## src/rtl/nibble_serial_adder_ctrl_pkg.sv

```systemverilog
// Shared definitions for the nibble-serial add/subtract sequencer.
package nibble_serial_adder_ctrl_pkg;

    localparam int unsigned NIBBLE_W = 4;

    typedef enum logic [1:0] {
        ST_IDLE = 2'd0,
        ST_RUN  = 2'd1,
        ST_DONE = 2'd2
    } state_t;

    // Carry into the result MSB, recovered from the sum bit and its two addend bits.
    function automatic logic msb_carry_in(input logic s, input logic a, input logic b);
        return s ^ a ^ b;
    endfunction

endpackage

```

## src/rtl/nibble_serial_adder_ctrl_if.sv

```systemverilog
// Request/response bundle between the ALU front end and the sequencer.
interface nibble_serial_adder_ctrl_if #(
    parameter int unsigned WIDTH = 16
);

    logic             start;
    logic             sub;
    logic [WIDTH-1:0] a;
    logic [WIDTH-1:0] b;
    logic             busy;
    logic             done;
    logic [WIDTH-1:0] sum;
    logic             c_out;
    logic             overflow;

    modport master (
        output start, sub, a, b,
        input  busy, done, sum, c_out, overflow
    );

    modport slave (
        input  start, sub, a, b,
        output busy, done, sum, c_out, overflow
    );

endinterface

```

## src/rtl/nibble_serial_adder_ctrl_adder4.sv

```systemverilog
// Shared 4-bit ripple-carry adder datapath.
module adder4
    import nibble_serial_adder_ctrl_pkg::*;
(
    input  logic [NIBBLE_W-1:0] a_i,
    input  logic [NIBBLE_W-1:0] b_i,
    input  logic                c_i,
    output logic [NIBBLE_W-1:0] s_o,
    output logic                c_o
);

    logic [NIBBLE_W:0] carry;

    // Ripple the carry bit by bit through the nibble.
    always_comb begin
        carry    = '0;
        s_o      = '0;
        carry[0] = c_i;
        for (int unsigned i = 0; i < NIBBLE_W; i++) begin
            s_o[i]       = a_i[i] ^ b_i[i] ^ carry[i];
            carry[i + 1] = (a_i[i] & b_i[i]) | (carry[i] & (a_i[i] ^ b_i[i]));
        end
        c_o = carry[NIBBLE_W];
    end

endmodule

```

## src/rtl/nibble_serial_adder_ctrl.sv

```systemverilog
// Add/subtract sequencer: time-shares one adder4, one nibble per clock, LSB first.
module nibble_serial_adder_ctrl
    import nibble_serial_adder_ctrl_pkg::*;
#(
    parameter int unsigned WIDTH = 16
) (
    input logic                      clk,
    input logic                      reset,
    nibble_serial_adder_ctrl_if.slave bus
);

    localparam int unsigned NIBBLES = WIDTH / NIBBLE_W;
    localparam int unsigned IDX_W   = (NIBBLES > 1) ? $clog2(NIBBLES) : 1;
    localparam logic [IDX_W-1:0] LAST_IDX = IDX_W'(NIBBLES - 1);

    state_t             state_q, state_d;
    logic [IDX_W-1:0]   idx_q, idx_d;
    logic [WIDTH-1:0]   a_q, a_d;
    logic [WIDTH-1:0]   b_q, b_d;       // b already inverted for subtraction
    logic               carry_q, carry_d;
    logic [WIDTH-1:0]   sum_q, sum_d;
    logic               c_out_q, c_out_d;
    logic               ovf_q, ovf_d;

    logic [NIBBLE_W-1:0] a_nib, b_nib, add_s;
    logic                add_c;

    // Select the current nibble of each operand for the shared adder.
    always_comb begin
        a_nib = a_q[idx_q * NIBBLE_W +: NIBBLE_W];
        b_nib = b_q[idx_q * NIBBLE_W +: NIBBLE_W];
    end

    adder4 u_adder4 (
        .a_i (a_nib),
        .b_i (b_nib),
        .c_i (carry_q),
        .s_o (add_s),
        .c_o (add_c)
    );

    // Next-state, operand capture, nibble write-back and final flag computation.
    always_comb begin
        state_d = state_q;
        idx_d   = idx_q;
        a_d     = a_q;
        b_d     = b_q;
        carry_d = carry_q;
        sum_d   = sum_q;
        c_out_d = c_out_q;
        ovf_d   = ovf_q;
        unique case (state_q)
            ST_IDLE: begin
                if (bus.start) begin
                    a_d     = bus.a;
                    b_d     = bus.b ^ {WIDTH{bus.sub}};
                    carry_d = bus.sub;
                    idx_d   = '0;
                    sum_d   = '0;
                    state_d = ST_RUN;
                end
            end
            ST_RUN: begin
                sum_d[idx_q * NIBBLE_W +: NIBBLE_W] = add_s;
                carry_d = add_c;
                if (idx_q == LAST_IDX) begin
                    // The last nibble holds the MSB, so its bits give the carry into the MSB.
                    c_out_d = add_c;
                    ovf_d   = msb_carry_in(add_s[NIBBLE_W-1], a_nib[NIBBLE_W-1],
                                           b_nib[NIBBLE_W-1]) ^ add_c;
                    state_d = ST_DONE;
                end else begin
                    idx_d = idx_q + IDX_W'(1);
                end
            end
            ST_DONE: state_d = ST_IDLE;
            default: state_d = ST_IDLE;
        endcase
    end

    // State and datapath registers with asynchronous clear.
    always_ff @(posedge clk or posedge reset) begin
        if (reset) begin
            state_q <= ST_IDLE;
            idx_q   <= '0;
            a_q     <= '0;
            b_q     <= '0;
            carry_q <= 1'b0;
            sum_q   <= '0;
            c_out_q <= 1'b0;
            ovf_q   <= 1'b0;
        end else begin
            state_q <= state_d;
            idx_q   <= idx_d;
            a_q     <= a_d;
            b_q     <= b_d;
            carry_q <= carry_d;
            sum_q   <= sum_d;
            c_out_q <= c_out_d;
            ovf_q   <= ovf_d;
        end
    end

    assign bus.busy     = (state_q == ST_RUN);
    assign bus.done     = (state_q == ST_DONE);
    assign bus.sum      = sum_q;
    assign bus.c_out    = c_out_q;
    assign bus.overflow = ovf_q;

endmodule

```

## src/flat_wrapper.sv

```systemverilog
// flat-port wrapper written by rule: the top's interface ports become plain ports
module nibble_serial_adder_ctrl_flat import nibble_serial_adder_ctrl_pkg::*;
#(
    parameter int unsigned WIDTH = 16
)
  (clk, reset, bus_start, bus_sub, bus_a, bus_b, bus_busy, bus_done, bus_sum, bus_c_out, bus_overflow);
  nibble_serial_adder_ctrl_if #(.WIDTH(WIDTH)) bus_i ();
  input logic clk;
  input logic reset;
  input wire logic [$bits(bus_i.start)-1:0] bus_start;
  input wire logic [$bits(bus_i.sub)-1:0] bus_sub;
  input wire logic [$bits(bus_i.a)-1:0] bus_a;
  input wire logic [$bits(bus_i.b)-1:0] bus_b;
  output wire logic [$bits(bus_i.busy)-1:0] bus_busy;
  output wire logic [$bits(bus_i.done)-1:0] bus_done;
  output wire logic [$bits(bus_i.sum)-1:0] bus_sum;
  output wire logic [$bits(bus_i.c_out)-1:0] bus_c_out;
  output wire logic [$bits(bus_i.overflow)-1:0] bus_overflow;
  assign bus_i.start = bus_start;
  assign bus_i.sub = bus_sub;
  assign bus_i.a = bus_a;
  assign bus_i.b = bus_b;
  assign bus_busy = bus_i.busy;
  assign bus_done = bus_i.done;
  assign bus_sum = bus_i.sum;
  assign bus_c_out = bus_i.c_out;
  assign bus_overflow = bus_i.overflow;
  nibble_serial_adder_ctrl #(.WIDTH(WIDTH)) u_core (.clk(clk), .reset(reset), .bus(bus_i));
endmodule
```

## config.mk

```make
export PLATFORM = ihp-sg13g2
export DESIGN_NAME = nibble_serial_adder_ctrl_flat
export DESIGN_NICKNAME = d
export VERILOG_FILES = /design/src/rtl/nibble_serial_adder_ctrl_pkg.sv /design/src/rtl/nibble_serial_adder_ctrl_if.sv /design/src/rtl/nibble_serial_adder_ctrl_adder4.sv /design/src/rtl/nibble_serial_adder_ctrl.sv /design/src/flat_wrapper.sv
export SDC_FILE = /design/constraint.sdc
export NUM_CORES = 1
export LEC_CHECK = 0
export BUFFER_PORTS_ARGS = -buffer_cell sg13g2_buf_2
export CAP_MARGIN = 20
export CORE_AREA = 20 20 125 128
export DETAILED_ROUTE_END_ITERATION = 16
export DIE_AREA = 0 0 145 148
export PLACE_DENSITY = 0.66
export SETUP_SLACK_MARGIN = 0.05
export SLEW_MARGIN = 30
export SYNTH_ARGS = -nofsm -noshare
export SYNTH_HDL_FRONTEND = slang
export SYNTH_HIERARCHICAL = 1
export SYNTH_SLANG_ARGS = --single-unit
```

## constraint.sdc

```tcl
create_clock -name clk -period 3.9 [get_ports clk]
set_input_delay 0.78 -clock clk [delete_from_list [all_inputs] [get_ports clk]]
set_output_delay 0.78 -clock clk [all_outputs]
set_load 0.02 [all_outputs]
```

==> Yosys cells after proc, flatten, opt, wreduce, memory -nomap -nowiden <==
Index checks and enable logic that the tools add are counted.
{ "word_totals": {"inputBits": 36, "ff_bits": 55, "elab_cells": 62} }
{ "classes": {"reduce_logical": 7, "mux": 11, "shift": 4, "bitwise": 24, "addsub": 2, "eq_ne": 6} }
{ "ops": {"columns": ["operator", "count"], "rows": [
  ["$neg A4 Y34", 1],
  ["$shift A4 B34 Y16 const A", 1],
  ["$shiftx A4 B34 Y16", 1],
  ["$pmux W16 S2", 1],
  ["$shiftx A16 B5 Y4", 2],
  ["$bwmux W16", 1],
  ["$mux W16", 1],
  ["$xor A16 B16 Y16", 1],
  ["$xor A1 B1 Y1", 11],
  ["$and A1 B1 Y1", 8],
  ["$mux W2", 4],
  ["$pmux W2 S2", 2],
  ["$reduce_and A2 Y1", 4],
  ["$eq A2 B2 Y1 const B", 2],
  ["$ne A2 B2 Y1 const B", 2],
  ["$or A1 B1 Y1", 4],
  ["$reduce_and A3 Y1", 1],
  ["$add A2 B1 Y2 const B", 1],
  ["$eq A2 B1 Y1 const B", 1],
  ["$logic_not A2 Y1", 1],
  ["$ne A2 B1 Y1 const B", 1],
  ["$pmux W1 S2", 1],
  ["$reduce_bool A2 Y1", 1],
  ["$mux W1", 1]
]} }

==> Depth between registers and ports, before layout <==
Gate-level depths: netlist of run 1.
{ "logic_depth": {"word_depth": 12, "ltp_mapped": 11} }

==> By module <==
Netlist of run 1, hierarchy kept.
{ "modules_own_cells": {"columns": ["module", "cells_each", "seq_area_each_um2", "area_per_inst_um2", "instances"], "rows": [
  ["nibble_serial_adder_ctrl", 213, 2694.4, 4610.4, 1],
  ["adder4", 22, 0.0, 239.5, 1]
]} }

==> Worst setup path before layout of run 1 <==
No wires, ideal clock.
{ "synth_path": {"path_kind": "register -> register", "from": "register u_core.idx_q[1]", "to": "register u_core.ovf_q (netlist: u_core/bus.overflow)", "t_required_ps": 3773, "n_path_buf": 1, "setup_ps": 127, "slack_ps": 2209, "stages_incl_launch_ff": 12, "arrival_ps": 1564, "period_less_slack_ps": 1691, "cell_sequence": "dfrbpq_1 > buf_2 > mux4_1 > a22oi_1 > a21oi_2 > o21ai_1 > nand2_1 > xnor2_1 > xnor2_1 > xnor2_1 > xnor2_1 > o21ai_1"} }
{ "synth_via": {"elab_cells_between_ends": 24, "cone_classes": "eq/ne: 1; shift: 2; bitwise: 20; reduce/logical: 1"} }
{ "synth_rtl": {"columns": ["element", "line", "text"], "rows": [
  ["start: declaration", "nibble_serial_adder_ctrl.sv:17", "logic [IDX_W-1:0] idx_q, idx_d;"],
  ["start signal: assignment", "nibble_serial_adder_ctrl.sv:94", "idx_q <= idx_d;"],
  ["$shiftx A16 B5 Y4 (*)", "nibble_serial_adder_ctrl.sv:30", "a_nib = a_q[idx_q * NIBBLE_W +: NIBBLE_W];"],
  ["net u_core.a_nib[1]", "nibble_serial_adder_ctrl.sv:25", "logic [NIBBLE_W-1:0] a_nib, b_nib, add_s;"],
  ["$xor A1 B1 Y1", "nibble_serial_adder_ctrl_adder4.sv:21", "carry[i + 1] = (a_i[i] & b_i[i]) | (carry[i] & (a_i[i] ^ b_i[i]));"],
  ["$and A1 B1 Y1", "nibble_serial_adder_ctrl_adder4.sv:21", null],
  ["$or A1 B1 Y1 (*)", "nibble_serial_adder_ctrl_adder4.sv:21", null],
  ["$and A1 B1 Y1 (*)", "nibble_serial_adder_ctrl_adder4.sv:21", null],
  ["$or A1 B1 Y1 (*)", "nibble_serial_adder_ctrl_adder4.sv:21", null],
  ["$xor A1 B1 Y1 (*)", "nibble_serial_adder_ctrl_adder4.sv:20", "s_o[i] = a_i[i] ^ b_i[i] ^ carry[i];"],
  ["net u_core.add_s[3]", "nibble_serial_adder_ctrl.sv:25", null],
  ["$xor A1 B1 Y1 (*) (2 in series)", "nibble_serial_adder_ctrl_pkg.sv:14", "return s ^ a ^ b;"],
  ["$xor A1 B1 Y1 (*)", "nibble_serial_adder_ctrl.sv:70", "b_nib[NIBBLE_W-1]) ^ add_c;"],
  ["end signal: assignment", "nibble_serial_adder_ctrl.sv:100", "ovf_q <= ovf_d;"],
  ["end: declaration", "nibble_serial_adder_ctrl.sv:23", "logic ovf_q, ovf_d;"]
]} }
The timed path passes the listed nets; every way through them passes the cells marked *.
A chain may end at the register's enable or synchronous reset.

==> Final worst setup path of run 1 <==
{ "layout_path": {"from": "register u_core.idx_q[0]", "to": "register u_core.ovf_q (netlist: u_core/bus.overflow)"} }
{ "layout_via": {"elab_chain_cells": 12, "elab_cells_between_ends": 24, "cone_classes": "eq/ne: 1; shift: 2; bitwise: 20; reduce/logical: 1"} }
{ "layout_rtl": {"columns": ["element", "line", "text"], "rows": [
  ["$shiftx A16 B5 Y4 (*)", "nibble_serial_adder_ctrl.sv:31", "b_nib = b_q[idx_q * NIBBLE_W +: NIBBLE_W];"],
  ["net u_core.b_nib[0]", "nibble_serial_adder_ctrl.sv:25", null],
  ["$xor A1 B1 Y1", "nibble_serial_adder_ctrl_adder4.sv:21", null],
  ["$and A1 B1 Y1", "nibble_serial_adder_ctrl_adder4.sv:21", null],
  ["$or A1 B1 Y1 (*)", "nibble_serial_adder_ctrl_adder4.sv:21", null],
  ["$and A1 B1 Y1 (*)", "nibble_serial_adder_ctrl_adder4.sv:21", null],
  ["$or A1 B1 Y1 (*)", "nibble_serial_adder_ctrl_adder4.sv:21", null],
  ["$and A1 B1 Y1 (*)", "nibble_serial_adder_ctrl_adder4.sv:21", null],
  ["$or A1 B1 Y1 (*)", "nibble_serial_adder_ctrl_adder4.sv:21", null],
  ["$xor A1 B1 Y1 (*)", "nibble_serial_adder_ctrl_adder4.sv:20", null],
  ["net u_core.add_s[3]", "nibble_serial_adder_ctrl.sv:25", null],
  ["$xor A1 B1 Y1 (*) (2 in series)", "nibble_serial_adder_ctrl_pkg.sv:14", null],
  ["$xor A1 B1 Y1 (*)", "nibble_serial_adder_ctrl.sv:70", null]
]} }
Marked as above.

==> results of run 1 <==
synth_stat cells, drive strengths merged:
master,number
dfrbpq,55
o21ai,35
nand2,33
xnor2,27
mux2,17
buf,14
nand3,9
inv,8
mux4,8
nor2,7
a21o,4
a21oi,4
and2,4
a22oi,2
nor2b,2
nor3,2
and3,1
nand2b,1
nand3b,1
or2,1
final timing paths:
path / end / slack, ns / from / depth (start not counted)
setup / recovery: u_core/bus.overflow / 1.78 / u_core/idx_q[0] / 11
hold / removal: u_core/b_q[15] / 0.29 / u_core/b_q[15] / 2
setup reg to reg: u_core/bus.overflow / 1.78 / u_core/idx_q[0] / 11
hold reg to reg: u_core/b_q[15] / 0.29 / u_core/b_q[15] / 2
max in group asynchronous: u_core/bus.sum[4] / 2.38 / reset / 5
min in group asynchronous: u_core/a_q[0] / 0.80 / reset / 2
metrics by stage:
step                instance area, µm²  setup WS [ns]  util, %
floorplan                         4850           1.95        -
global placement                  5320           1.87     49.8
detailed placement                5320           1.82     49.8
CTS                               5460           1.80     51.1
global route                      5460           1.63     51.1
finish                            5460           1.78     51.1
metal layers:
metal	wire length (µm)	global-route usage (%)	vias up
Metal5	0	0	-
Metal1	-	-	993
Metal3	3600	8.33	8
Metal2	4370	13.9	813
Metal4	27	0	0
registers in the layout (all words and copies together), names as in the netlist:
| name | count |
|---|---|
| u_core/a_q | 16 |
| u_core/bus.c_out | 1 |
| u_core/carry_q | 1 |
| u_core/bus.sum | 16 |
| u_core/idx_q | 2 |
| u_core/bus.overflow | 1 |
| u_core/b_q | 16 |
| u_core/state_q | 2 |
worst max-delay path: stages, from the launching register on:
cell      delay, ns
dfrbpq_1       0.31
buf_1          0.28
mux4_1         0.34
o21ai_1        0.16
a21oi_2        0.13
o21ai_1        0.11
nand2_1        0.08
xnor2_1        0.15
xnor2_1        0.13
xnor2_1        0.11
xnor2_1        0.10
o21ai_1        0.08
logic make-up (layout without fill, tap and decap cells):
group | after synthesis | count (layout) | synth area share [%]
AND/OR/NAND/NOR | 61 | 61 | 10.4
XOR/XNOR | 27 | 27 | 8.08
AO/OA/AOI/OAI | 45 | 45 | 8.90
multiplexers | 25 | 25 | 12.7
buffers and inverters | 22 | 93 | 4.41
flip-flops | 55 | 55 | 55.6
layout make-up:
cell class / count / area [µm²]
Clock buffer: 9 / 131
Clock inverter: 1 / 5.44
Fill cell: 622 / 5220
Multi-Input combinational cell: 158 / 1940
Inverter: 8 / 43.5
Timing Repair Buffer: 75 / 644
Sequential cell: 55 / 2690
==> results.sh, run 1 <==
export IMPL_synth_top_area_cell="dfrbpq_1"
export IMPL_ant_nets=0
export IMPL_ys_warn_count=5
export IMPL_clock_sinks=55
export IMPL_grt_max_degree=9
export IMPL_synth_seq_cells=55
export IMPL_cts_max_level=3
export IMPL_std_cell_rows=27
export IMPL_outcome="finished, final reports clean"
export IMPL_setup_tns_ns=0
export IMPL_initial_core_util_pct=45.4
export IMPL_die_h_um=148
export IMPL_rsz0062_at_grt="no"
export IMPL_clkTransAtPathRegs_ns=0.05
export IMPL_ys_seq_area_share_pct=55.6
export IMPL_place_inst=296
export IMPL_cts_root_buffer="buf_4"
export IMPL_place_congestion=0.531
export IMPL_drtIter0Drc=95
export IMPL_routed_wl_um=8000
export IMPL_synthTopCellsByArea="dfrbpq_1, xnor2_1, o21ai_1"
export IMPL_period_share_pct=54.3
export IMPL_setup_viol=0
export IMPL_syn_area_um2=4850
export IMPL_cp_end_kind="flip-flop"
export IMPL_die_w_um=145
export IMPL_antenna_found_initial=0
export IMPL_insertion_delay_ns=0.24
export IMPL_nWellTaps=0
export IMPL_fin_cells=306
export IMPL_max_slew_margin_pct=86.8
export IMPL_yosysTopAreaCellShare_pct=55.6
export IMPL_grt_first_pass_wirelength_um=12700
export IMPL_area_growth_pct=12.6
export IMPL_wl_per_cell_um=26.1
export IMPL_numCtsBuffers=9
export IMPL_cap_violations=0
export IMPL_hold_ws_ns=0.286
export IMPL_synth_cells=235
export IMPL_ctsResizeCount=0
export IMPL_io_buffers=55
export IMPL_cts_buffer_depth=2
export IMPL_cp_start_kind="flip-flop"
export IMPL_overflow=0
export IMPL_worst_pin_slew_ns=0.331
export IMPL_cts_hold_buf=0
export IMPL_critPathKind="reg2reg"
export IMPL_postCtsSetupBuffers=0
export IMPL_avgSynthCellArea_um2=20.6
export IMPL_diodes=0
export IMPL_cp_required_ns=4.01
export IMPL_hpwlAfterDp_um=6500
export IMPL_grt_pass1_vias=1976
export IMPL_crit_fanout=8
export IMPL_cp_arrival_ns=2.23
export IMPL_finalClockSkew_ns=0.00569
export IMPL_hp_class="reg2reg"
export IMPL_yosysUniqueCellTypes=28
export IMPL_drv_fanout=0
export IMPL_finalHoldViolCount=0
export IMPL_io_pins=56
export IMPL_core_um2=10700
export IMPL_drt_drc_violations_left=0
export IMPL_grt_use_total_pct=5.37
export IMPL_fmax_ghz=0.472
export IMPL_first_pass_iters=4
export IMPL_layout_common_cells="buf_2, dfrbpq_1, o21ai_1"
export IMPL_drive_above_1_share_pct=22.5
export IMPL_vias_per_cell=5.93
export IMPL_final_nets=343
export IMPL_die_area_um2=21500
export IMPL_fin_crit_ns=2.12
export IMPL_synth_nets=271
export IMPL_final_max_slew_violation_count=0
export IMPL_vias=1814
export IMPL_cts_tree="done"
Power of run 1 is not shown: default switching activity piles up to over one toggle a cycle in this logic, so the estimate is an artifact.
==> inputs of run 2 (changes only) <==
clock period = 1.98 ns   (was 3.9 ns; I/O delays follow)
==> results.sh, run 2 (synthesis results as in run 1) <==
export IMPL_vias=1892
export IMPL_overflow=0
export IMPL_cp_arrival_ns=1.88
export IMPL_drtIter0Drc=108
export IMPL_rr_startpoint="u_core/idx_q[0]"
export IMPL_hpwlAfterDp_um=6730
export IMPL_antenna_found_initial=0
export IMPL_numCtsBuffers=9
export IMPL_io_buffers=55
export IMPL_outcome="finished, final reports clean"
export IMPL_finalHoldViolCount=0
export IMPL_initial_core_util_pct=45.4
export IMPL_drv_fanout=0
export IMPL_postCtsSetupBuffers=0
export IMPL_io_pins=56
export IMPL_fmax_ghz=0.566
export IMPL_worst_pin_slew_ns=0.320
export IMPL_area_growth_pct=13.1
export IMPL_cts_root_buffer="buf_4"
export IMPL_multi_input_comb_area_um2=1940
export IMPL_max_slew_margin_pct=87.2
export IMPL_cts_tree="done"
export IMPL_ctsResizeCount=0
export IMPL_holdPathEnd="u_core/b_q[10]"
export IMPL_clock_sinks=55
export IMPL_first_pass_iters=4
export IMPL_rsz0062_at_grt="no"
export IMPL_final_common_cell="buf_2"
export IMPL_vias_per_cell=6.14
export IMPL_fin_crit_ns=1.77
export IMPL_cts_buffer_depth=2
export IMPL_cts_max_level=3
export IMPL_critPathKind="reg2reg"
export IMPL_grt_max_degree=9
export IMPL_r2r_cells=10
export IMPL_r2r_end="u_core/bus.overflow"
export IMPL_grt_use_total_pct=5.47
export IMPL_layout_common_cells="buf_2, dfrbpq_1, o21ai_1"
export IMPL_clkTransAtPathRegs_ns=0.05
export IMPL_drt_drc_violations_left=0
export IMPL_finalClockSkew_ns=0.00671
export IMPL_cap_violations=0
export IMPL_wl_per_cell_um=27.0
export IMPL_nWellTaps=0
export IMPL_setup_viol=0
export IMPL_hp_class="reg2reg"
export IMPL_cp_end_kind="flip-flop"
export IMPL_die_h_um=148
export IMPL_diodes=0
export IMPL_final_nets=345
export IMPL_setup_tns_ns=0
export IMPL_die_area_um2=21500
export IMPL_drive_above_1_share_pct=24.7
export IMPL_cp_start_kind="flip-flop"
export IMPL_std_cell_rows=27
export IMPL_cp_required_ns=2.09
export IMPL_routed_wl_um=8300
export IMPL_crit_fanout=6
export IMPL_grt_pass1_vias=1998
export IMPL_insertion_delay_ns=0.24
export IMPL_final_max_slew_violation_count=0
export IMPL_min_path_cells=2
export IMPL_grt_first_pass_wirelength_um=13000
export IMPL_period_share_pct=89.3
export IMPL_core_um2=10700
export IMPL_rrSetupSlack_ns=0.21
export IMPL_die_w_um=145
export IMPL_seq_area_um2=2700
export IMPL_cts_hold_buf=0
export IMPL_final_fill_count=603
export IMPL_place_congestion=0.533
export IMPL_min_delay_start="u_core/b_q[10]"
export IMPL_ant_nets=0
-- run 2: per-stage QoR --
step / util, % / instance area (µm²) / cells / hold slack [ns] / setup slack [ns]
3_3_place_gp: 50.1 / 5350 / 298 / 0.278 / 0.163
6_report: 51.4 / 5490 / 308 / 0.289 / 0.213
5_1_grt: 51.4 / 5490 / 308 / 0.303 / 0.0686
3_5_place_dp: 50.1 / 5350 / 298 / 0.277 / 0.0776
4_1_cts: 51.3 / 5480 / 308 / 0.291 / 0.0543
2_1_floorplan: - / 4850 / 235 / 0.262 / 0.289
-- run 2: layer usage --
| metal | up-vias | global-route usage (%) | routed length [µm] |
|---|---|---|---|
| Metal1 | 998 | - | - |
| Metal2 | 870 | 13.5 | 4330 |
| Metal3 | 24 | 8.93 | 3890 |
| Metal4 | 0 | 0 | 85 |
| Metal5 | - | 0 | 0 |
-- run 2: worst max-delay path, cell delays in order, from the launching register on --
cell,delay (ns)
dfrbpq_2,0.27
mux4_1,0.31
o21ai_1,0.16
a21oi_2,0.13
o21ai_1,0.11
nand2_1,0.08
xnor2_1,0.15
xnor2_1,0.14
xnor2_1,0.11
xnor2_1,0.10
o21ai_1,0.08
-- run 2: how the worst max path moves through the flow --
stage	startpoint	endpoint	slack (ns)
final	u_core/idx_q[0]	u_core/bus.overflow	0.21
after global routing	u_core/idx_q[0]	u_core/bus.overflow	0.07
after CTS	u_core/idx_q[0]	u_core/bus.overflow	0.05
after floorplan	u_core/idx_q[1]	u_core/bus.overflow	0.29
after global placement	u_core/idx_q[0]	u_core/bus.overflow	0.16
after detailed placement	u_core/idx_q[0]	u_core/bus.overflow	0.08
-- run 2: cell type report --
cell class | instances | share of cell area [%]
clock buffer | 9 | 2.38
inverter | 8 | 0.794
clock inverter | 1 | 0.0992
multi-input combinational | 158 | 35.4
timing repair buffer | 77 | 12.2
sequential | 55 | 49.2
Power of run 2 is left out for the same reason.
==> inputs of run 3 (changes only) <==
CORE_AREA = 20 20 109 147   (was 20 20 125 128)
DIE_AREA = 0 0 129 167   (was 0 0 145 148)
==> results.sh, run 3 (synthesis results as in run 1) <==
export IMPL_fmax_ghz=0.558
export IMPL_io_buffers=55
export IMPL_wl_per_cell_um=27.0
export IMPL_antenna_found_initial=0
export IMPL_rsz0062_at_grt="no"
export IMPL_min_delay_start="u_core/b_q[0]"
export IMPL_cp_end_kind="flip-flop"
export IMPL_final_setup_worst_slack_ns=0.188
export IMPL_rrSetupSlack_ns=0.19
export IMPL_vias=1825
export IMPL_holdPathEnd="u_core/b_q[0]"
export IMPL_std_cell_rows=32
export IMPL_clock_sinks=55
export IMPL_path_buf_inv=0
export IMPL_crit_family="XOR/XNOR gates"
export IMPL_setup_tns_ns=0
export IMPL_ant_nets=0
export IMPL_first_pass_iters=4
export IMPL_period_share_pct=90.5
export IMPL_cp_start_kind="flip-flop"
export IMPL_cts_buffer_depth=2
export IMPL_cts_max_level=3
export IMPL_layout_common_cells="buf_2, dfrbpq_1, o21ai_1"
export IMPL_seq_area_um2=2690
export IMPL_die_w_um=129
export IMPL_r2r_cells=10
export IMPL_postCtsSetupBuffers=0
export IMPL_fin_crit_ns=1.79
export IMPL_grt_pass1_vias=1983
export IMPL_final_max_slew_violation_count=0
export IMPL_drtIter0Drc=51
export IMPL_max_slew_margin_pct=87.6
export IMPL_critPathMostFrequentCell="xnor2_1"
export IMPL_finalHoldViolCount=0
export IMPL_insertion_delay_ns=0.23
export IMPL_initial_core_util_pct=45.2
export IMPL_overflow=0
export IMPL_place_inst=301
export IMPL_fin_cells=311
export IMPL_die_h_um=167
export IMPL_diodes=0
export IMPL_vias_per_cell=5.87
export IMPL_r2r_end="u_core/bus.overflow"
export IMPL_io_pins=56
export IMPL_drt_drc_violations_left=0
export IMPL_fin_util_pct=51.4
export IMPL_final_nets=348
export IMPL_grt_use_total_pct=5.64
export IMPL_nWellTaps=0
export IMPL_core_um2=10700
export IMPL_cp_arrival_ns=1.90
export IMPL_cp_required_ns=2.09
export IMPL_multi_input_comb_area_um2=1940
export IMPL_rr_startpoint="u_core/idx_q[1]"
export IMPL_crit_fanout=8
export IMPL_die_area_um2=21500
export IMPL_final_common_cell="buf_2"
export IMPL_cap_violations=0
export IMPL_slowest_stage="dfrbpq_1"
export IMPL_crit_chain="mux4_1 > a22oi_1 > a21oi_2 > o21ai_1 > nand2_1 > xnor2_1 > xnor2_1 > xnor2_1 > xnor2_1 > o21ai_1"
export IMPL_finalClockSkew_ns=0.00474
export IMPL_outcome="finished, final reports clean"
export IMPL_slowest_delay_ns=0.34
export IMPL_routed_wl_um=8380
export IMPL_numCtsBuffers=9
export IMPL_hp_class="reg2reg"
export IMPL_drive_above_1_share_pct=23.5
export IMPL_final_fill_count=622
export IMPL_clkTransAtPathRegs_ns=0.05
export IMPL_cts_root_buffer="buf_4"
export IMPL_min_path_cells=2
export IMPL_grt_max_degree=9
export IMPL_pre_cts_slack_ns=0.134
export IMPL_critPathKind="reg2reg"
export IMPL_grt_first_pass_wirelength_um=13100
export IMPL_area_growth_pct=13.8
export IMPL_worst_pin_slew_ns=0.311
export IMPL_hpwlAfterDp_um=6860
export IMPL_place_congestion=0.495
export IMPL_cts_tree="done"
export IMPL_drv_fanout=0
export IMPL_setup_viol=0
==> run 3: cell types whose count changed in the layout (fill, tap and decap cells not counted), sizes merged <==
cell and delta:
buf +3
==> run 3: worst reg2reg max path, stage delays in order, from the launching register on <==
cell	delay [ns]
dfrbpq_1	0.34
mux4_1	0.33
a22oi_1	0.12
a21oi_2	0.12
o21ai_1	0.11
nand2_1	0.08
xnor2_1	0.13
xnor2_1	0.12
xnor2_1	0.12
xnor2_1	0.11
o21ai_1	0.09
==> run 3: final cells by class <==
| type | count | share of cell area (%) |
|---|---|---|
| multi-input cells | 158 | 35.2 |
| inverters | 8 | 0.789 |
| clock inverters | 1 | 0.0986 |
| flip-flops and latches | 55 | 48.8 |
| repair buffers | 80 | 12.8 |
| clock buffers | 9 | 2.37 |
==> run 3: worst max path at each step <==
stage	start	endpoint	slack [ns]	cells past startpoint
finish	u_core/idx_q[1]	u_core/bus.overflow	0.19	10
detailed placement	u_core/idx_q[0]	u_core/bus.overflow	0.13	11
CTS	u_core/idx_q[0]	u_core/bus.overflow	0.12	11
global route	u_core/idx_q[1]	u_core/bus.overflow	0.08	10
floorplan	u_core/idx_q[1]	u_core/bus.overflow	0.29	11
global placement	u_core/idx_q[0]	u_core/bus.overflow	0.24	11
==> run 3: repair_timing <==
action	CTS	global route
hold endpoints to repair	0	0
hold buffers	0	0
endpoints found under the setup margin	0	1
gates resized for setup	0	1
==> run 3: per-layer routing <==
layer | global-route usage [%] | wire, µm | up-vias
Metal4 | 0 | 40 | 0
Metal1 | - | - | 1017
Metal2 | 15.4 | 5160 | 799
Metal3 | 7.90 | 3180 | 9
Metal5 | 0 | 0 | -
==> run 3: metrics by stage <==
step / instance area, µm² / hold WS [ns]
2_1_floorplan: 4850 / 0.262
3_3_place_gp: 5380 / 0.278
3_5_place_dp: 5380 / 0.280
4_1_cts: 5520 / 0.293
5_1_grt: 5520 / 0.301
6_report: 5520 / 0.288
Power of run 3 is left out for the same reason.
